$ cat src/rtl/exu_wb_arb_if.sv
// Writeback arbiter bus bundle: the four unit result channels plus the
// registered writeback port and hazard/stall status outputs.
interface exu_wb_arb_if #(
    parameter int XLEN                = 32,
    parameter int REG_FILE_ADDR_WIDTH = 5
);
    localparam int NREG = 2 ** REG_FILE_ADDR_WIDTH;

    logic                           alu_wb_valid;
    logic [REG_FILE_ADDR_WIDTH-1:0] alu_wb_rd_addr;
    logic [XLEN-1:0]                alu_wb_data;
    logic                           alu_wb_ready;

    logic                           mul_wb_valid;
    logic [REG_FILE_ADDR_WIDTH-1:0] mul_wb_rd_addr;
    logic [XLEN-1:0]                mul_wb_data;
    logic                           mul_wb_ready;

    logic                           div_wb_valid;
    logic [REG_FILE_ADDR_WIDTH-1:0] div_wb_rd_addr;
    logic [XLEN-1:0]                div_wb_data;
    logic                           div_wb_ready;

    logic                           lsu_wb_valid;
    logic [REG_FILE_ADDR_WIDTH-1:0] lsu_wb_rd_addr;
    logic [XLEN-1:0]                lsu_wb_data;
    logic                           lsu_wb_ready;

    logic [XLEN-1:0]                exu_wb_data;
    logic [REG_FILE_ADDR_WIDTH-1:0] exu_wb_rd_addr;
    logic                           exu_wb_rd_wr_en;
    logic [NREG-1:0]                wb_pending_mask;
    logic [3:0]                     wb_buf_full;

    // Arbiter side: consumes unit results, produces writeback and status.
    modport slave (
        input  alu_wb_valid, alu_wb_rd_addr, alu_wb_data,
        input  mul_wb_valid, mul_wb_rd_addr, mul_wb_data,
        input  div_wb_valid, div_wb_rd_addr, div_wb_data,
        input  lsu_wb_valid, lsu_wb_rd_addr, lsu_wb_data,
        output alu_wb_ready, mul_wb_ready, div_wb_ready, lsu_wb_ready,
        output exu_wb_data, exu_wb_rd_addr, exu_wb_rd_wr_en,
        output wb_pending_mask, wb_buf_full
    );

    // Producer side: the execution units and the writeback consumers.
    modport master (
        output alu_wb_valid, alu_wb_rd_addr, alu_wb_data,
        output mul_wb_valid, mul_wb_rd_addr, mul_wb_data,
        output div_wb_valid, div_wb_rd_addr, div_wb_data,
        output lsu_wb_valid, lsu_wb_rd_addr, lsu_wb_data,
        input  alu_wb_ready, mul_wb_ready, div_wb_ready, lsu_wb_ready,
        input  exu_wb_data, exu_wb_rd_addr, exu_wb_rd_wr_en,
        input  wb_pending_mask, wb_buf_full
    );
endinterface

$ cat src/rtl/exu_wb_arb.sv
// EXU writeback arbiter: one holding buffer per unit (ALU, MUL, DIV, LSU),
// fixed priority DIV > LSU > MUL > ALU, single registered writeback port.
// Source index order 0..3 = {alu, mul, div, lsu} matches wb_buf_full bits.
module exu_wb_arb #(
    parameter int XLEN                = 32,
    parameter int REG_FILE_ADDR_WIDTH = 5
) (
    input  logic         clk,
    input  logic         rst,
    exu_wb_arb_if.slave  bus
);
    localparam int AW      = REG_FILE_ADDR_WIDTH;
    localparam int NREG    = 2 ** REG_FILE_ADDR_WIDTH;
    localparam int NSRC    = 4;
    localparam int SRC_ALU = 0;
    localparam int SRC_MUL = 1;
    localparam int SRC_DIV = 2;
    localparam int SRC_LSU = 3;

    // Incoming results gathered into index-addressable arrays
    logic [NSRC-1:0] in_valid;
    logic [AW-1:0]   in_rd   [NSRC];
    logic [XLEN-1:0] in_data [NSRC];

    assign in_valid = {bus.lsu_wb_valid, bus.div_wb_valid,
                       bus.mul_wb_valid, bus.alu_wb_valid};
    assign in_rd[SRC_ALU]   = bus.alu_wb_rd_addr;
    assign in_rd[SRC_MUL]   = bus.mul_wb_rd_addr;
    assign in_rd[SRC_DIV]   = bus.div_wb_rd_addr;
    assign in_rd[SRC_LSU]   = bus.lsu_wb_rd_addr;
    assign in_data[SRC_ALU] = bus.alu_wb_data;
    assign in_data[SRC_MUL] = bus.mul_wb_data;
    assign in_data[SRC_DIV] = bus.div_wb_data;
    assign in_data[SRC_LSU] = bus.lsu_wb_data;

    // Holding buffers and the writeback output register
    logic [NSRC-1:0] buf_valid_reg;
    logic [AW-1:0]   buf_rd_reg   [NSRC];
    logic [XLEN-1:0] buf_data_reg [NSRC];

    logic            wb_wr_en_reg;
    logic [AW-1:0]   wb_rd_reg;
    logic [XLEN-1:0] wb_data_reg;

    // Per-source candidate / handshake signals
    logic [NSRC-1:0] in_nz;       // incoming result targets a real register
    logic [NSRC-1:0] cand_valid;
    logic [AW-1:0]   cand_rd   [NSRC];
    logic [XLEN-1:0] cand_data [NSRC];
    logic [NSRC-1:0] grant;
    logic [NSRC-1:0] ready;
    logic [NSRC-1:0] accept;
    logic [NSRC-1:0] buf_free;    // buffer may be rewritten this cycle
    logic [NSRC-1:0] buf_load;    // accepted result must be held for later

    genvar gi;
    generate
        for (gi = 0; gi < NSRC; gi++) begin : g_src
            assign in_nz[gi]      = (in_rd[gi] != '0);
            // An occupied buffer always shadows the incoming result so that
            // results from one unit retire in acceptance order.
            assign cand_valid[gi] = buf_valid_reg[gi] | (in_valid[gi] & in_nz[gi]);
            assign cand_rd[gi]    = buf_valid_reg[gi] ? buf_rd_reg[gi]   : in_rd[gi];
            assign cand_data[gi]  = buf_valid_reg[gi] ? buf_data_reg[gi] : in_data[gi];
            // Ready never looks at this source's own valid, only state and grant.
            assign buf_free[gi]   = ~buf_valid_reg[gi] | grant[gi];
            assign ready[gi]      = ~rst & buf_free[gi];
            assign accept[gi]     = in_valid[gi] & ready[gi];
            // Bypass case: empty buffer and the incoming result itself won.
            assign buf_load[gi]   = accept[gi] & in_nz[gi] &
                                    (buf_valid_reg[gi] | ~grant[gi]);
        end
    endgenerate

    // Fixed priority grant: DIV > LSU > MUL > ALU, no fairness
    always_comb begin
        grant = '0;
        if (cand_valid[SRC_DIV])      grant[SRC_DIV] = 1'b1;
        else if (cand_valid[SRC_LSU]) grant[SRC_LSU] = 1'b1;
        else if (cand_valid[SRC_MUL]) grant[SRC_MUL] = 1'b1;
        else if (cand_valid[SRC_ALU]) grant[SRC_ALU] = 1'b1;
    end

    // Steer the granted candidate onto the writeback register inputs
    logic [AW-1:0]   sel_rd;
    logic [XLEN-1:0] sel_data;
    always_comb begin
        sel_rd   = '0;
        sel_data = '0;
        for (int i = 0; i < NSRC; i++) begin
            if (grant[i]) begin
                sel_rd   = cand_rd[i];
                sel_data = cand_data[i];
            end
        end
    end

    // Holding buffer update: drain on grant, refill on non-bypassed accept
    always_ff @(posedge clk) begin
        if (rst) begin
            buf_valid_reg <= '0;
            for (int i = 0; i < NSRC; i++) begin
                buf_rd_reg[i]   <= '0;
                buf_data_reg[i] <= '0;
            end
        end else begin
            for (int i = 0; i < NSRC; i++) begin
                if (buf_free[i]) begin
                    buf_valid_reg[i] <= buf_load[i];
                    if (buf_load[i]) begin
                        buf_rd_reg[i]   <= in_rd[i];
                        buf_data_reg[i] <= in_data[i];
                    end
                end
            end
        end
    end

    // Writeback port register: strobe each granted cycle, hold addr/data otherwise
    always_ff @(posedge clk) begin
        if (rst) begin
            wb_wr_en_reg <= 1'b0;
            wb_rd_reg    <= '0;
            wb_data_reg  <= '0;
        end else if (|grant) begin
            wb_wr_en_reg <= 1'b1;
            wb_rd_reg    <= sel_rd;
            wb_data_reg  <= sel_data;
        end else begin
            wb_wr_en_reg <= 1'b0;
        end
    end

    // Pending destinations: occupied buffers plus the result on the port
    logic [NREG-1:0] pending_mask;
    always_comb begin
        pending_mask = '0;
        for (int i = 0; i < NSRC; i++) begin
            if (buf_valid_reg[i]) pending_mask[buf_rd_reg[i]] = 1'b1;
        end
        if (wb_wr_en_reg) pending_mask[wb_rd_reg] = 1'b1;
    end

    assign bus.alu_wb_ready    = ready[SRC_ALU];
    assign bus.mul_wb_ready    = ready[SRC_MUL];
    assign bus.div_wb_ready    = ready[SRC_DIV];
    assign bus.lsu_wb_ready    = ready[SRC_LSU];
    assign bus.exu_wb_data     = wb_data_reg;
    assign bus.exu_wb_rd_addr  = wb_rd_reg;
    assign bus.exu_wb_rd_wr_en = wb_wr_en_reg;
    assign bus.wb_pending_mask = pending_mask;
    assign bus.wb_buf_full     = buf_valid_reg;
endmodule
$ cat src/flat_wrapper.sv
// flat-port wrapper written by rule: the top's interface ports become plain ports
module exu_wb_arb_flat 
#(
    parameter int XLEN                = 32,
    parameter int REG_FILE_ADDR_WIDTH = 5
)
  (clk, rst, bus_alu_wb_valid, bus_alu_wb_rd_addr, bus_alu_wb_data, bus_mul_wb_valid, bus_mul_wb_rd_addr, bus_mul_wb_data, bus_div_wb_valid, bus_div_wb_rd_addr, bus_div_wb_data, bus_lsu_wb_valid, bus_lsu_wb_rd_addr, bus_lsu_wb_data, bus_alu_wb_ready, bus_mul_wb_ready, bus_div_wb_ready, bus_lsu_wb_ready, bus_exu_wb_data, bus_exu_wb_rd_addr, bus_exu_wb_rd_wr_en, bus_wb_pending_mask, bus_wb_buf_full);
  exu_wb_arb_if #(.XLEN(XLEN), .REG_FILE_ADDR_WIDTH(REG_FILE_ADDR_WIDTH)) bus_i ();
  input  logic clk;
  input  logic rst;
  input wire logic [$bits(bus_i.alu_wb_valid)-1:0] bus_alu_wb_valid;
  input wire logic [$bits(bus_i.alu_wb_rd_addr)-1:0] bus_alu_wb_rd_addr;
  input wire logic [$bits(bus_i.alu_wb_data)-1:0] bus_alu_wb_data;
  input wire logic [$bits(bus_i.mul_wb_valid)-1:0] bus_mul_wb_valid;
  input wire logic [$bits(bus_i.mul_wb_rd_addr)-1:0] bus_mul_wb_rd_addr;
  input wire logic [$bits(bus_i.mul_wb_data)-1:0] bus_mul_wb_data;
  input wire logic [$bits(bus_i.div_wb_valid)-1:0] bus_div_wb_valid;
  input wire logic [$bits(bus_i.div_wb_rd_addr)-1:0] bus_div_wb_rd_addr;
  input wire logic [$bits(bus_i.div_wb_data)-1:0] bus_div_wb_data;
  input wire logic [$bits(bus_i.lsu_wb_valid)-1:0] bus_lsu_wb_valid;
  input wire logic [$bits(bus_i.lsu_wb_rd_addr)-1:0] bus_lsu_wb_rd_addr;
  input wire logic [$bits(bus_i.lsu_wb_data)-1:0] bus_lsu_wb_data;
  output wire logic [$bits(bus_i.alu_wb_ready)-1:0] bus_alu_wb_ready;
  output wire logic [$bits(bus_i.mul_wb_ready)-1:0] bus_mul_wb_ready;
  output wire logic [$bits(bus_i.div_wb_ready)-1:0] bus_div_wb_ready;
  output wire logic [$bits(bus_i.lsu_wb_ready)-1:0] bus_lsu_wb_ready;
  output wire logic [$bits(bus_i.exu_wb_data)-1:0] bus_exu_wb_data;
  output wire logic [$bits(bus_i.exu_wb_rd_addr)-1:0] bus_exu_wb_rd_addr;
  output wire logic [$bits(bus_i.exu_wb_rd_wr_en)-1:0] bus_exu_wb_rd_wr_en;
  output wire logic [$bits(bus_i.wb_pending_mask)-1:0] bus_wb_pending_mask;
  output wire logic [$bits(bus_i.wb_buf_full)-1:0] bus_wb_buf_full;
  assign bus_i.alu_wb_valid = bus_alu_wb_valid;
  assign bus_i.alu_wb_rd_addr = bus_alu_wb_rd_addr;
  assign bus_i.alu_wb_data = bus_alu_wb_data;
  assign bus_i.mul_wb_valid = bus_mul_wb_valid;
  assign bus_i.mul_wb_rd_addr = bus_mul_wb_rd_addr;
  assign bus_i.mul_wb_data = bus_mul_wb_data;
  assign bus_i.div_wb_valid = bus_div_wb_valid;
  assign bus_i.div_wb_rd_addr = bus_div_wb_rd_addr;
  assign bus_i.div_wb_data = bus_div_wb_data;
  assign bus_i.lsu_wb_valid = bus_lsu_wb_valid;
  assign bus_i.lsu_wb_rd_addr = bus_lsu_wb_rd_addr;
  assign bus_i.lsu_wb_data = bus_lsu_wb_data;
  assign bus_alu_wb_ready = bus_i.alu_wb_ready;
  assign bus_mul_wb_ready = bus_i.mul_wb_ready;
  assign bus_div_wb_ready = bus_i.div_wb_ready;
  assign bus_lsu_wb_ready = bus_i.lsu_wb_ready;
  assign bus_exu_wb_data = bus_i.exu_wb_data;
  assign bus_exu_wb_rd_addr = bus_i.exu_wb_rd_addr;
  assign bus_exu_wb_rd_wr_en = bus_i.exu_wb_rd_wr_en;
  assign bus_wb_pending_mask = bus_i.wb_pending_mask;
  assign bus_wb_buf_full = bus_i.wb_buf_full;
  exu_wb_arb #(.XLEN(XLEN), .REG_FILE_ADDR_WIDTH(REG_FILE_ADDR_WIDTH)) u_core (.clk(clk), .rst(rst), .bus(bus_i));
endmodule
$ cat config.mk
export PLATFORM = asap7
export DESIGN_NAME = exu_wb_arb_flat
export DESIGN_NICKNAME = d
export VERILOG_FILES = /design/src/rtl/exu_wb_arb_if.sv /design/src/rtl/exu_wb_arb.sv /design/src/flat_wrapper.sv
export SDC_FILE = /design/constraint.sdc
export NUM_CORES = 1
export LEC_CHECK = 0
export BUFFER_PORTS_ARGS = -buffer_cell BUFx2_ASAP7_75t_R
export CAP_MARGIN = 25
export CELL_PAD_IN_SITES_DETAIL_PLACEMENT = 1
export CELL_PAD_IN_SITES_GLOBAL_PLACEMENT = 1
export CORE_UTILIZATION = 41
export CORNER = BC
export DETAILED_ROUTE_END_ITERATION = 6
export PLACE_DENSITY = 0.78
export SETUP_SLACK_MARGIN = 10.0
export SYNTH_ARGS = -nofsm -noshare
export SYNTH_HDL_FRONTEND = slang
export SYNTH_SLANG_ARGS = --single-unit
$ cat constraint.sdc
# times in ps, capacitances in fF
create_clock -name clk -period 200 [get_ports clk]
set_input_delay 10 -clock clk [delete_from_list [all_inputs] [get_ports clk]]
set_output_delay 10 -clock clk [all_outputs]
set_load 5 [all_outputs]
$ cat asap7_excerpts/config.mk
# Excerpt of asap7/config.mk
# The design's config.mk overrides what is set with ?=.
export DONT_USE_CELLS          = *x1p*_ASAP7* *xp*_ASAP7*
export DONT_USE_CELLS          += SDF* ICG*
export IO_PLACER_H             ?= M4
export IO_PLACER_V             ?= M5
export MIN_ROUTING_LAYER       ?= M2
export MIN_CLK_ROUTING_LAYER   ?= M4
export MAX_ROUTING_LAYER       ?= M7
$ cat asap7_excerpts/tech.lef
# Excerpt of asap7/lef/asap7_tech_1x_201209.lef
LAYER M2
  TYPE ROUTING ;
  DIRECTION HORIZONTAL ;
  WIDTH 0.018 ;
  PITCH 0.045 0.036 ;
END M2
LAYER M3
  TYPE ROUTING ;
  DIRECTION VERTICAL ;
  PITCH 0.036 ;
  WIDTH 0.018 ;
END M3
LAYER M4
  TYPE ROUTING ;
  DIRECTION HORIZONTAL ;
  PITCH 0.048 ;
  WIDTH 0.024 ;
END M4
LAYER M5
  TYPE ROUTING ;
  DIRECTION VERTICAL ;
  PITCH 0.048 ;
  WIDTH 0.024 ;
END M5
LAYER M6
  TYPE ROUTING ;
  DIRECTION HORIZONTAL ;
  PITCH 0.064 ;
  WIDTH 0.032 ;
END M6
LAYER M7
  TYPE ROUTING ;
  DIRECTION VERTICAL ;
  PITCH 0.064 ;
  WIDTH 0.032 ;
  TYPE ROUTING ;
  DIRECTION VERTICAL ;
END M7
# Excerpt of asap7/lef/asap7sc7p5t_28_R_1x_220121a.lef
SITE asap7sc7p5t
  CLASS CORE ;
  SIZE 0.054 BY 0.270 ;
END asap7sc7p5t
$ cat asap7_excerpts/setRC.tcl
# Excerpt of asap7/setRC.tcl
# Resistance in kohm and capacitance in fF, per um of wire. Final timing uses extracted values instead.
set_layer_rc -layer M2 -resistance 4.62311E-02 -capacitance 1.84542E-01
set_layer_rc -layer M3 -resistance 3.63251E-02 -capacitance 1.53955E-01
set_layer_rc -layer M4 -resistance 2.03083E-02 -capacitance 1.89434E-01
set_layer_rc -layer M5 -resistance 1.93005E-02 -capacitance 1.71593E-01
set_layer_rc -layer M6 -resistance 1.18619E-02 -capacitance 1.76146E-01
set_layer_rc -layer M7 -resistance 1.25311E-02 -capacitance 1.47030E-01
set_wire_rc -signal -resistance 3.23151E-02 -capacitance 1.73323E-01
set_wire_rc -clock -resistance 5.13971E-02 -capacitance 1.44549E-01
$ cat asap7_excerpts/cells.lib
/* An excerpt, not the whole library; the values are those that the flow read. It holds, for a
   selection of cell families, the type with the most total area after synthesis of run 1. It also
   covers part of the worst setup path after layout of run 1. Delay tables are given for some arcs
   of that path, cut to the rows and columns near its slews and loads. Where several tables fit an
   arc's edges, the slowest sets its delay; tables that set no delay on this path are left out. All
   files have the units and conditions of the first. Everything else is left out. */
/* asap7/lib/NLDM/asap7sc7p5t_AO_RVT_FF_nldm_211120.lib.gz */
library (asap7sc7p5t_AO_RVT_FF_nldm_211120) {
  delay_model : table_lookup;
  capacitive_load_unit (1,ff);
  leakage_power_unit : "1pW";
  time_unit : "1ps";
  voltage_unit : "1V";
  nom_temperature : 0;
  nom_voltage : 0.77;
  operating_conditions (PVT_0P77V_0C) {
    process : 1;
    temperature : 0;
    voltage : 0.77;
  }
  lu_table_template (delay_template_7x7_x1) {
    variable_1 : input_net_transition;
    variable_2 : total_output_net_capacitance;
  }
  cell (AO21x1_ASAP7_75t_R) {
    area : 0.08748;
    leakage_power () {
      value : 82.0151;
    }
    pin (Y) {
      direction : output;
      function : "(A1 * A2) + (B)";
    }
    pin (A1) {
      direction : input;
      capacitance : 0.620008;
    }
    pin (A2) {
      direction : input;
      capacitance : 0.634173;
    }
    pin (B) {
      direction : input;
      capacitance : 0.634463;
    }
  }
  cell (AO21x2_ASAP7_75t_R) {
    area : 0.10206;
    pin (Y) {
      direction : output;
      function : "(A1 * A2) + (B)";
      timing () {
        related_pin : "B";
        timing_sense : positive_unate;
        timing_type : combinational;
        when : "(!A1 * A2)";
        cell_fall (delay_template_7x7_x1) {
          index_1 ("5, 10");
          index_2 ("2.88, 5.76");
          values ( \
            "20.662, 24.7912", \
            "21.7976, 25.9234" \
          );
        }
      }
    }
    pin (A1) {
      direction : input;
      capacitance : 0.619635;
    }
    pin (A2) {
      direction : input;
      capacitance : 0.635558;
    }
    pin (B) {
      direction : input;
      capacitance : 0.635811;
    }
  }
}
/* asap7/lib/NLDM/asap7sc7p5t_INVBUF_RVT_FF_nldm_220122.lib.gz */
library (asap7sc7p5t_INVBUF_RVT_FF_nldm_211120) {
  lu_table_template (delay_template_7x7_x1) {
    variable_1 : input_net_transition;
    variable_2 : total_output_net_capacitance;
  }
  cell (BUFx6f_ASAP7_75t_R) {
    area : 0.1458;
    pin (Y) {
      direction : output;
      function : "A";
      timing () {
        related_pin : "A";
        timing_sense : positive_unate;
        timing_type : combinational;
        cell_rise (delay_template_7x7_x1) {
          index_1 ("20, 40");
          index_2 ("5.76, 11.52");
          values ( \
            "17.0001, 19.9247", \
            "20.5212, 23.5191" \
          );
        }
      }
    }
    pin (A) {
      direction : input;
      capacitance : 1.33316;
    }
  }
}
/* asap7/lib/NLDM/asap7sc7p5t_OA_RVT_FF_nldm_211120.lib.gz */
library (asap7sc7p5t_OA_RVT_FF_nldm_211120) {
  cell (OA21x2_ASAP7_75t_R) {
    area : 0.10206;
    leakage_power () {
      value : 118.393;
    }
    pin (Y) {
      direction : output;
      function : "(A1 * B) + (A2 * B)";
    }
    pin (A1) {
      direction : input;
      capacitance : 0.618357;
    }
    pin (A2) {
      direction : input;
      capacitance : 0.64849;
    }
    pin (B) {
      direction : input;
      capacitance : 0.636321;
    }
  }
}
/* asap7/lib/NLDM/asap7sc7p5t_SIMPLE_RVT_FF_nldm_211120.lib.gz */
library (asap7sc7p5t_SIMPLE_RVT_FF_nldm_250407) {
  lu_table_template (delay_template_7x7) {
    variable_1 : input_net_transition;
    variable_2 : total_output_net_capacitance;
  }
  cell (AND2x2_ASAP7_75t_R) {
    area : 0.08748;
    cell_leakage_power : 91.3895;
    leakage_power () {
      value : 91.3895;
    }
    pin (Y) {
      direction : output;
      function : "(A * B)";
    }
    pin (A) {
      direction : input;
      capacitance : 0.565527;
    }
    pin (B) {
      direction : input;
      capacitance : 0.577011;
    }
  }
  cell (NOR2x2_ASAP7_75t_R) {
    area : 0.1458;
    pin (Y) {
      direction : output;
      function : "(!A * !B)";
      timing () {
        related_pin : "A";
        timing_sense : negative_unate;
        timing_type : combinational;
        cell_rise (delay_template_7x7) {
          index_1 ("10, 20");
          index_2 ("2.88, 5.76");
          values ( \
            "10.0268, 13.8147", \
            "11.9701, 16.1739" \
          );
        }
      }
    }
    pin (A) {
      direction : input;
      capacitance : 2.10831;
    }
    pin (B) {
      direction : input;
      capacitance : 2.22658;
    }
  }
}
/* asap7/lib/NLDM/asap7sc7p5t_SEQ_RVT_FF_nldm_220123.lib */
library (asap7sc7p5t_SEQ_RVT_FF_nldm_220123) {
  lu_table_template (delay_template_7x7) {
    variable_1 : input_net_transition;
    variable_2 : total_output_net_capacitance;
  }
  cell (DFFHQNx1_ASAP7_75t_R) {
    area : 0.2916;
    leakage_power () {
      value : 150.698;
    }
    pin (QN) {
      direction : output;
      function : "IQN";
    }
    pin (CLK) {
      direction : input;
      capacitance : 0.52201;
    }
    pin (D) {
      direction : input;
      capacitance : 0.62135;
    }
    ff (IQN,IQNN) {
      clocked_on : "CLK";
      next_state : "!D";
    }
  }
  cell (DFFHQNx2_ASAP7_75t_R) {
    area : 0.30618;
    pin (QN) {
      direction : output;
      function : "IQN";
      timing () {
        related_pin : "CLK";
        timing_sense : non_unate;
        timing_type : rising_edge;
        cell_rise (delay_template_7x7) {
          index_1 ("5, 10, 20");
          index_2 ("1.44, 2.88, 5.76");
          values ( \
            "39.372, 43.2268, 49.3688", \
            "40.9389, 44.7913, 50.9558", \
            "43.5267, 47.3786, 53.5183" \
          );
        }
      }
    }
    pin (CLK) {
      direction : input;
      capacitance : 0.521959;
    }
    pin (D) {
      direction : input;
      capacitance : 0.621553;
    }
    ff (IQN,IQNN) {
      clocked_on : "CLK";
      next_state : "!D";
    }
  }
}
; ---- Use of the excerpt's cells after synthesis of run 1
[synth_cells_by_type]
columns = cell_type, count, total_area_um2
row1 = DFFHQNx1, 190, 55.404
row2 = AO21x1, 152, 13.297
row3 = AND2x2, 129, 11.285
row4 = OA21x2, 94, 9.594
row5 = BUFx6f, 10, 1.458
row6 = NOR2x2, 1, 0.146
row7 = AO21x2, 1, 0.102
row8 = other types (28), 835, 86.766
row9 = all cells, 1412, 178.051

; ---- Worst setup path after layout of run 1, arc by arc
; Extracted parasitics: loads include the wires, and delays are computed at the effective capacitance, not at the whole load.
[layout_path_start]
path_type = flip-flop to flip-flop
launch_clk_at_ps = 66.8
[layout_arcs]
columns = cell_type, arc, edge_in_out, input_wire_delay_ps, input_slew_ps, fanout, load_fF, cell_delay_ps, t_out_ps
row1 = DFFHQNx2, CLK->QN, rise->rise, 0.0, 14.6, 2, 3.64, 47.5, 114.3
row2 = INVx3, A->Y, rise->fall, 0.3, 22.9, 2, 3.89, 9.6, 124.2
row3 = BUFx3, A->Y, fall->fall, 0.2, 12.5, 2, 2.19, 15.3, 139.7
row4 = AO21x2, B->Y, fall->fall, 0.2, 7.4, 4, 3.89, 22.3, 162.2
row5 = OR3x1, A->Y, fall->fall, 0.9, 15.5, 2, 2.64, 26.7, 189.9
row6 = BUFx3, A->Y, fall->fall, 0.2, 18.4, 1, 1.10, 16.0, 206.1
row7 = BUFx3, A->Y, fall->fall, 0.1, 5.6, 2, 3.44, 14.3, 220.5
row8 = BUFx6f, A->Y, fall->fall, 0.7, 9.7, 4, 9.19, 15.8, 237.0
row9 = NOR2x2, A->Y, fall->rise, 1.4, 13.1, 3, 4.02, 12.0, 250.4
row10 = BUFx6f, A->Y, rise->rise, 0.6, 21.7, 4, 9.73, 18.3, 269.3
row11 = BUFx12f, A->Y, rise->rise, 1.0, 15.0, 8, 11.21, 14.3, 284.6
row12 = AOI221x1, A2->Y, rise->fall, 5.8, 21.2, 1, 1.08, 16.9, 307.3
[layout_path_end]
arrival_ps = 307.4
t_required_ps = 257.6
setup_slack_ps = -49.8

==> results of run 1 <==
==> logic make-up after synthesis <==
family	count (synthesis)	share of synthesized area
simple gates	347	0.177
compound gates	579	0.409
buf+inv	292	0.0993
flops	190	0.311
fa+ha+maj	3	0.00221
xor+xnor	1	0.000901
==> synth_stat cells, drive strengths merged, types with 27 or more instances <==
master / n / share of area
AND2: 129 / 0.063
AND3: 56 / 0.028
OR4: 40 / 0.023
BUF: 128 / 0.059
AOI221: 39 / 0.045
OA211: 40 / 0.026
OAI21: 37 / 0.024
AO21: 153 / 0.075
AO22: 46 / 0.034
OA22: 27 / 0.022
OA21: 94 / 0.054
AO211: 37 / 0.048
AO221: 35 / 0.029
NOR2: 54 / 0.027
INV: 164 / 0.040
NAND2: 33 / 0.016
AO32: 28 / 0.018
DFFHQN: 190 / 0.31
==> how the worst max path moves through the flow <==
stage	endpoint	slack (ps)	cells past startpoint
2_1_floorplan	u_core.bus.exu_wb_data[17]$_SDFFE_PP0P_	3	8
3_3_place_gp	u_core.bus.exu_wb_rd_addr[3]$_SDFFE_PP0P_	-6	7
3_5_place_dp	u_core.buf_data_reg[1][18]$_SDFFCE_PN0P_	-8	7
4_1_cts	bus_wb_pending_mask[26]	-48	7
5_1_grt	bus_alu_wb_ready	-57	7
6_report	u_core.bus.exu_wb_data[25]$_SDFFE_PP0P_	-50	11
==> timing repair <==
| action | CTS | global route |
|---|---|---|
| gates cloned | 22 | 4 |
| resized for setup | 224 | 42 |
| pin swaps | 54 | 14 |
| hold buffers | 380 | 172 |
| setup buffers | 55 | 24 |
| endpoints found under the hold margin | 189 | 121 |
| endpoints found under the setup margin | 185 | 222 |
==> per-layer routing <==
metal / wire length (µm) / vias up / part of all wire
M4: 948 / 353 / 0.12
M7: 5 / - / 0.00061
M5: 481 / 4 / 0.059
M2: 2550 / 10900 / 0.31
M6: 0 / 4 / 0
M3: 4200 / 1958 / 0.51
M1: - / 6917 / -
==> report_power, final <==
part	internal, mW	switching [mW]	leakage (nW)
clock	0.872	0.612	6.24
combinational	0.782	0.730	143
sequential	1.58	0.0822	31.3
==> critical path, cell delays in order (launching register included) <==
cell	delay, ps
DFFHQNx2	48
INVx3	10
BUFx3	15
AO21x2	22
OR3x1	27
BUFx3	16
BUFx3	14
BUFx6f	16
NOR2x2	12
BUFx6f	18
BUFx12f	14
AOI221x1	17
==> area by class of cell <==
type | instances | area share
multi-input cells | 930 | 0.403
inverters | 164 | 0.0280
clock inverters | 6 | 0.00290
repair buffers | 1006 | 0.319
well taps | 152 | 0.0167
clock buffers | 26 | 0.0224
flip-flops and latches | 190 | 0.209
==> results.py, run 1 <==
metrics = {
    "run_status": {
        "run_status": "complete, but fails checks",
        "violations": "setup timing",
    },
    "routing": {
        "wl_per_cell_um": 3.31,
        "antenna_left": 0,
        "drt_iter0_drc": 407,
        "drtPass1Iterations": 4,
        "avgViaCountPerCell": 8.12,
        "num_vias": 20100,
        "drc_errors": 0,
        "routed_wirelength_um": 8190,
    },
    "synth": {
        "ys.flop_type": "DFFHQNx1",
        "avgSynthCellArea_um2": 0.126,
        "synth-seq-cells": 190,
        "syn_nets": 1566,
        "async_flop_share": 0,
        "syn_area_um2": 178,
        "yosysWarnings": 1,
        "syn-instance-count": 1412,
        "seq_area_frac_synth": 0.311,
        "yosysUniqueCellTypes": 35,
    },
    "cells_and_area": {
        "regArea_um2": 55.5,
        "fin_area_um2": 266,
        "drive_gt1_frac": 0.619,
        "largest_reg_flops": 128,
        "multi_input_area_um2": 107,
        "post-route-util": 0.624,
        "layout_commonest_cell": "BUFx2",
        "area_delta_synth_final_pct": 49.5,
        "nNetsFinal": 2463,
        "n_antenna_cell": 0,
        "fillers": 3321,
        "layout_common_cells": "BUFx2, DFFHQNx1, BUFx3",
        "final_cell_count_no_fill": 2474,
    },
    "grt": {
        "grt_overflow_total": 0,
        "track_usage": 0.159,
        "m4_usage": 0.0369,
        "top_usage_layer": "M3",
        "m2_usage": 0.327,
        "grt_pass1_wl_um": 10300,
        "grt_pass1_vias": 17400,
        "grt_max_degree": 52,
        "grtUsagem3": 0.350,
    },
    "setup_path": {
        "r2r-end": "u_core.bus.exu_wb_data[25]$_SDFFE_PP0P_",
        "criticalPathCategory": "flop to flop",
        "reg2reg_depth": 11,
        "end_kind": "flop",
        "timing.rr.start": "u_core.bus.wb_buf_full[3]$_SDFFE_PP0P_",
        "start_kind": "flop",
        "worst_ep_required_time_ps": 258,
        "cp.arrival_ps": 307,
        "cp-startpoint": "u_core.bus.wb_buf_full[3]$_SDFFE_PP0P_",
        "path_max_fanout": 8,
        "r2r_slack_ps": -50,
    },
    "hold_path": {
        "hp-class": "input port to flop",
        "min_to": "u_core.buf_rd_reg[0][0]$_SDFFCE_PN0P_",
        "whs_path_depth": 6,
        "hp-start": "bus_alu_wb_rd_addr[0]",
    },
    "power_and_ir_drop": {
        "ir_drop_mv": 7.69,
        "p_leak_nw": 180,
        "finalPower_mw": 4.65,
        "p_per_area_nw_per_um2": 17500,
    },
    "floorplanning": {
        "die_x_um": 22.8,
        "dieArea_um2": 522,
        "core_um2": 427,
        "start_util": 0.417,
        "rows": 76,
        "fp.dieH_um": 22.8,
        "io_pins": 232,
    },
    "timing": {
        "rsz0062_at_grt": "true",
        "clock_skew_ps": 5.17,
        "period_needed_ps": 250,
        "max_slew.worst_pin.slew_ps": 169,
        "finalMaxSlewViolations": 0,
        "fmax_mhz": 4000,
        "hold_ws_ps": 2.95,
        "fin_ws_ps": -49.8,
        "relSlewSlack": 0.473,
        "fin_setup_tns_ps": -5030,
        "setup_viol": 185,
        "finalHoldViolCount": 0,
        "fin_crit_sh": 1.25,
    },
    "cts": {
        "root_buffer": "BUFx4",
        "h-tree-depth": 4,
        "clockBufferDepth": 2,
        "cts.clk_slew.worst_paths_ps": 15,
        "clk_latency_ps": 68,
        "cts_tree": "done",
        "cts_buffers": 17,
        "cts_sinks": 190,
    },
    "placement": {
        "dpl-instance-area_um2": 201,
        "pre_cts_slack_ps": -8.25,
        "placed_cells": 1786,
        "hpwl_um": 4120,
        "io_buffers": 231,
        "place_congestion": 0.642,
    },
    "job": {
        "max_cap_violations": 0,
    },
}
(Power assumes the default switching activity.)
==> run 2: changes to the inputs <==
--- a/config.mk
+++ b/config.mk
@@ -5,14 +5,14 @@
 export SDC_FILE = /design/constraint.sdc
 export NUM_CORES = 1
 export LEC_CHECK = 0
-export BUFFER_PORTS_ARGS = -buffer_cell BUFx2_ASAP7_75t_R
 export CAP_MARGIN = 25
 export CELL_PAD_IN_SITES_DETAIL_PLACEMENT = 1
 export CELL_PAD_IN_SITES_GLOBAL_PLACEMENT = 1
-export CORE_UTILIZATION = 41
+export CORE_UTILIZATION = 45
 export CORNER = BC
 export DETAILED_ROUTE_END_ITERATION = 6
-export PLACE_DENSITY = 0.78
+export DONT_BUFFER_PORTS = 1
+export PLACE_DENSITY = 0.77
 export SETUP_SLACK_MARGIN = 10.0
 export SYNTH_ARGS = -nofsm -noshare
 export SYNTH_HDL_FRONTEND = slang
==> results.py, run 2 (same netlist as run 1, synthesis figures left out) <==
metrics = {
    "run_status": {
        "run_status": "complete, but fails checks",
        "violations": "hold timing, setup timing",
    },
    "timing": {
        "finalHoldViolCount": 1,
        "rsz0062_at_grt": "true",
        "fin_crit_sh": 1.26,
        "clock_skew_ps": 5.92,
        "finalMaxSlewViolations": 0,
        "fin_ws_ps": -52.4,
        "hold_ws_ps": -3.01,
        "period_needed_ps": 252,
        "max_slew.worst_pin.slew_ps": 318,
        "setup_viol": 227,
        "relSlewSlack": 0.00740,
        "fmax_mhz": 3960,
        "fin_setup_tns_ps": -5923,
    },
    "grt": {
        "track_usage": 0.156,
        "grt_pass1_vias": 15500,
        "grt_overflow_total": 0,
        "grt_max_degree": 118,
        "grt_pass1_wl_um": 9280,
    },
    "cts": {
        "clockBufferDepth": 2,
        "cts_tree": "done",
        "cts_sinks": 190,
        "cts.clk_slew.worst_paths_ps": 15,
        "root_buffer": "BUFx4",
        "clk_latency_ps": 68,
        "h-tree-depth": 4,
        "cts_buffers": 17,
    },
    "power_and_ir_drop": {
        "p_leak_nw": 175,
        "p_per_area_nw_per_um2": 17600,
        "ir_drop_mv": 8.01,
        "finalPower_mw": 4.58,
    },
    "setup_path": {
        "cp_slowest_cell": "DFFHQNx2",
        "worst_ep_required_time_ps": 190,
        "cp.arrival_ps": 242,
        "path_max_fanout": 8,
        "end_kind": "output pin",
        "start_kind": "flop",
        "r2r_slack_ps": -37,
        "reg2reg_depth": 10,
        "criticalPathCategory": "flop to output pin",
        "critPathMaxStageDelay_ps": 52,
        "crit_chain": "INVx5, BUFx12f, AND3x4, AO32x1, AO21x1, AO221x2",
    },
    "placement": {
        "place_congestion": 0.644,
        "placed_cells": 1529,
        "dpl-instance-area_um2": 183,
        "hpwl_um": 3880,
        "pre_cts_slack_ps": -4.02,
        "io_buffers": 0,
    },
    "floorplanning": {
        "io_pins": 232,
        "start_util": 0.456,
        "fp.dieH_um": 21.9,
        "die_x_um": 21.9,
        "rows": 73,
        "core_um2": 391,
        "dieArea_um2": 479,
    },
    "routing": {
        "routed_wirelength_um": 8340,
        "avgViaCountPerCell": 8.36,
        "wl_per_cell_um": 3.48,
        "antenna_left": 0,
        "drtPass1Iterations": 6,
        "drt_iter0_drc": 528,
        "num_vias": 20100,
        "drc_errors": 0,
    },
    "cells_and_area": {
        "drive_gt1_frac": 0.617,
        "nNetsFinal": 2396,
        "layout_commonest_cell": "BUFx2",
        "fin_area_um2": 260,
        "post-route-util": 0.666,
        "final_cell_count_no_fill": 2400,
        "n_antenna_cell": 0,
        "area_delta_synth_final_pct": 46.2,
        "layout_common_cells": "BUFx2, DFFHQNx1, INVx1",
        "largest_reg_flops": 128,
        "fillers": 3156,
    },
    "job": {
        "max_cap_violations": 0,
    },
    "hold_path": {
        "whs_path_depth": 4,
        "hp-class": "input port to flop",
    },
}
## run 2: cell types whose count changed in the layout (fill, tap and decap cells not counted), sizes merged
| cell | previous run | this run |
|---|---|---|
| BUF | 1032 | 964 |
| CKINVDC | 1 | 0 |
| INV | 169 | 170 |
## run 2: power by group
part	internal (mW)	total [mW]	switching, mW
Combinational	0.751	1.47	0.718
Sequential	1.58	1.66	0.0845
Clock	0.821	1.45	0.629
## run 2: final timing paths
kind | from | to
worst max register to register | u_core.bus.wb_buf_full[2]$_SDFF_PP0_ | u_core.buf_data_reg[1][11]$_SDFFCE_PN0P_
worst max-delay path | u_core.bus.wb_buf_full[2]$_SDFF_PP0_ | bus_wb_pending_mask[20]
worst min register to register | u_core.bus.exu_wb_data[25]$_SDFFE_PP0P_ | u_core.bus.exu_wb_data[25]$_SDFFE_PP0P_
worst min-delay path | rst | u_core.buf_data_reg[0][17]$_SDFFCE_PN0P_
## run 2: per-layer routing
| metal | vias to the layer above | wire length, µm | global-route usage |
|---|---|---|---|
| M1 | 6781 | - | - |
| M2 | 10800 | 2470 | 0.318 |
| M3 | 2079 | 4280 | 0.352 |
| M4 | 374 | 1060 | 0.0422 |
| M5 | 0 | 529 | 0.0374 |
| M6 | 0 | 0 | 0.000649 |
| M7 | - | 0 | 0.000351 |
## run 2: repair_timing
item | CTS | global route
hold buffers | 326 | 401
pin swaps | 91 | 55
endpoints found under the setup margin | 127 | 224
setup buffers | 43 | 34
endpoints found under the hold margin | 190 | 182
gates cloned | 17 | 21
## run 2: worst max-delay path, delay by kind of cell (launching register included)
kind	cells	cell delay (ps)
AND/OR/NAND/NOR	1	24
flip-flops	1	52
buffers and inverters	2	23
AO/OA/AOI/OAI	3	74
## run 2: cell type report
type / count / area, µm² / share of cell area
clock inverter: 6 / 0.642 / 0.00247
timing repair buffer: 939 / 79.7 / 0.306
tap: 146 / 4.26 / 0.0164
sequential: 190 / 55.6 / 0.214
clock buffer: 25 / 5.61 / 0.0216
inverter: 164 / 7.42 / 0.0285
multi-input combinational: 930 / 107 / 0.411
==> run 3: changes to the inputs <==
==> config.mk (replaced) <==
export PLATFORM = asap7
export DESIGN_NAME = exu_wb_arb_flat
export DESIGN_NICKNAME = d
export VERILOG_FILES = /design/src/rtl/exu_wb_arb_if.sv /design/src/rtl/exu_wb_arb.sv /design/src/flat_wrapper.sv
export SDC_FILE = /design/constraint.sdc
export NUM_CORES = 1
export LEC_CHECK = 0
export CAP_MARGIN = 25
export CORE_UTILIZATION = 55
export CORNER = BC
export DETAILED_ROUTE_END_ITERATION = 6
export DONT_BUFFER_PORTS = 1
export PLACE_DENSITY = 0.72
export SETUP_SLACK_MARGIN = 20.0
export SYNTH_ARGS = -nofsm -noshare
export SYNTH_HDL_FRONTEND = slang
export SYNTH_SLANG_ARGS = --single-unit
==> constraint.sdc (replaced) <==
# times in ps, capacitances in fF
create_clock -name clk -period 320 [get_ports clk]
set_input_delay 16 -clock clk [delete_from_list [all_inputs] [get_ports clk]]
set_output_delay 16 -clock clk [all_outputs]
set_load 5 [all_outputs]
==> results.py, run 3 (same netlist as run 1, synthesis figures left out) <==
metrics = {
    "hold_path": {
        "min_to": "u_core.buf_data_reg[0][10]$_SDFFCE_PN0P_",
        "hp-class": "input port to flop",
        "whs_path_depth": 5,
        "hp-start": "bus_alu_wb_data[10]",
    },
    "timing": {
        "relSlewSlack": 0.289,
        "finalMaxSlewViolations": 0,
        "rsz0062_at_grt": "false",
        "max_slew.worst_pin.slew_ps": 228,
        "hold_ws_ps": -10.8,
        "fin_crit_sh": 0.947,
        "fmax_mhz": 3300,
        "period_needed_ps": 303,
        "clock_skew_ps": 4.23,
        "finalHoldViolCount": 39,
        "fin_setup_tns_ps": 0,
        "setup_viol": 0,
        "fin_ws_ps": 16.9,
    },
    "setup_path": {
        "critPathBufInv": 1,
        "criticalPathCategory": "flop to output pin",
        "reg2reg_depth": 9,
        "r2r-end": "u_core.buf_data_reg[1][11]$_SDFFCE_PN0P_",
        "cpLargestDelayFamily": "compound AO/OA/AOI/OAI gates",
        "end_kind": "output pin",
        "critPathMaxStageDelay_ps": 41,
        "cp.arrival_ps": 287,
        "path_max_fanout": 36,
        "r2r_slack_ps": 38,
        "timing.rr.start": "u_core.bus.wb_buf_full[2]$_SDFF_PP0_",
        "crit_chain": "BUFx4, NOR2x2, AND2x2, AO32x1, AO21x1, AO221x1",
        "cp_slowest_cell": "DFFHQNx1",
        "worst_ep_required_time_ps": 304,
        "start_kind": "flop",
    },
    "floorplanning": {
        "start_util": 0.557,
        "io_pins": 232,
        "fp.dieH_um": 20.0,
        "rows": 66,
        "dieArea_um2": 400,
        "die_x_um": 20.0,
        "core_um2": 319,
    },
    "cts": {
        "cts.clk_slew.worst_paths_ps": 15,
        "cts_tree": "done",
        "clk_latency_ps": 65,
        "root_buffer": "BUFx4",
        "clockBufferDepth": 2,
        "h-tree-depth": 4,
        "cts_buffers": 17,
        "cts_sinks": 190,
    },
    "power_and_ir_drop": {
        "ir_drop_mv": 5.55,
        "switching_power_mw": 0.772,
        "p_per_area_nw_per_um2": 11500,
        "pwr-share-clk": 0.329,
        "seq_power_share": 0.396,
        "p_int_mw": 1.86,
        "swShare": 0.294,
        "comb_power_share": 0.275,
        "p_leak_nw": 144,
    },
    "cells_and_area": {
        "largest_reg_flops": 128,
        "layout_common_cells": "BUFx2, DFFHQNx1, INVx1",
        "drive_gt1_frac": 0.530,
        "nNetsFinal": 2147,
        "n_antenna_cell": 0,
        "fin_area_um2": 229,
        "area_delta_synth_final_pct": 28.4,
        "layout_commonest_cell": "BUFx2",
    },
    "routing": {
        "antenna_left": 0,
        "drtPass1Iterations": 4,
        "routed_wirelength_um": 5760,
        "avgViaCountPerCell": 8.11,
        "drc_errors": 0,
        "num_vias": 17300,
        "drt_iter0_drc": 406,
        "wl_per_cell_um": 2.70,
    },
    "placement": {
        "hpwl_um": 3340,
        "pre_cts_slack_ps": 59.0,
        "io_buffers": 0,
        "dpl-instance-area_um2": 174,
        "place_congestion": 0.649,
    },
    "job": {
        "max_cap_violations": 0,
    },
    "grt": {
        "grt_pass1_wl_um": 7510,
        "track_usage": 0.148,
        "grt_overflow_total": 0,
        "grt_max_degree": 120,
        "grt_pass1_vias": 13900,
    },
    "run_status": {
        "run_status": "complete, but fails checks",
        "violations": "hold timing",
    },
}
-- run 3: cell count changes in the layout (fill, tap and decap cells not counted), moves of 13 or more --
cell / before / now
AND3x1: 43 / 56
AO221x1: 7 / 35
AO221x2: 28 / 0
BUFx12f: 15 / 0
BUFx2: 726 / 658
BUFx3: 101 / 28
BUFx6f: 87 / 5
-- run 3: power by group through the flow --
stage                     combinational [mW]  clock [mW]  sequential (mW)
after floorplan                        0.492           0             1.05
after global placement                 0.506           0             1.07
after detailed placement               0.510           0             1.07
after CTS                              0.598       0.863             1.04
after global routing                   0.743       0.887             1.04
final                                  0.724       0.865             1.04
-- run 3: repair_timing --
| item | in CTS | in global routing |
|---|---|---|
| endpoints found under the hold margin | 190 | 190 |
| endpoints found under the setup margin | 4 | 6 |
| hold buffers | 298 | 357 |
| resized for setup | 4 | 2 |
| setup buffers | 0 | 6 |
-- run 3: cell type report --
class | instances | area, µm²
Clock buffer | 26 | 5.69
Clock inverter | 4 | 0.379
Fill cell | 1447 | 90.8
Inverter | 164 | 7.20
Multi-Input combinational cell | 930 | 105
Sequential cell | 190 | 55.4
Tap cell | 132 | 3.85
Timing Repair Buffer | 690 | 51.1
-- run 3: how the worst max path moves through the flow --
stage | from | to | cells after the start
finish | u_core.bus.wb_buf_full[2]$_SDFF_PP0_ | bus_wb_pending_mask[13] | 6
global route | u_core.bus.wb_buf_full[2]$_SDFF_PP0_ | bus_wb_pending_mask[13] | 6
CTS | u_core.bus.wb_buf_full[2]$_SDFF_PP0_ | bus_alu_wb_ready | 6
detailed placement | bus_div_wb_rd_addr[3] | u_core.buf_data_reg[3][17]$_SDFFCE_PN0P_ | 6
global placement | bus_div_wb_rd_addr[3] | u_core.buf_data_reg[3][13]$_SDFFCE_PN0P_ | 6
floorplan | u_core.bus.wb_buf_full[2]$_SDFF_PP0_ | u_core.buf_data_reg[0][0]$_SDFFCE_PN0P_ | 8
-- run 3: tightest hold or removal path, stage by stage --
cell	delay, ps
BUFx2	10
INVx1	7
BUFx2	14
OAI21x1	6
BUFx2	12
-- run 3: layer usage --
metal,vias to the layer above,GRT usage,routed length [µm]
M3,1686,0.303,2950
M1,6283,-,-
M5,5,0.0587,354
M7,-,0,3
M4,294,0.0510,751
M2,9060,0.306,1700
M6,2,0,1
-- run 3: metrics by stage --
step	hold WS [ps]	utilization	std cells	total power, mW
6_report	-10.8	0.716	2136	2.63
5_1_grt	-13.4	0.716	2136	2.67
4_1_cts	-42.1	0.633	1773	2.50
3_5_place_dp	18.8	0.545	1445	1.58
3_3_place_gp	18.7	0.545	1445	1.57
2_1_floorplan	18.4	-	1412	1.54
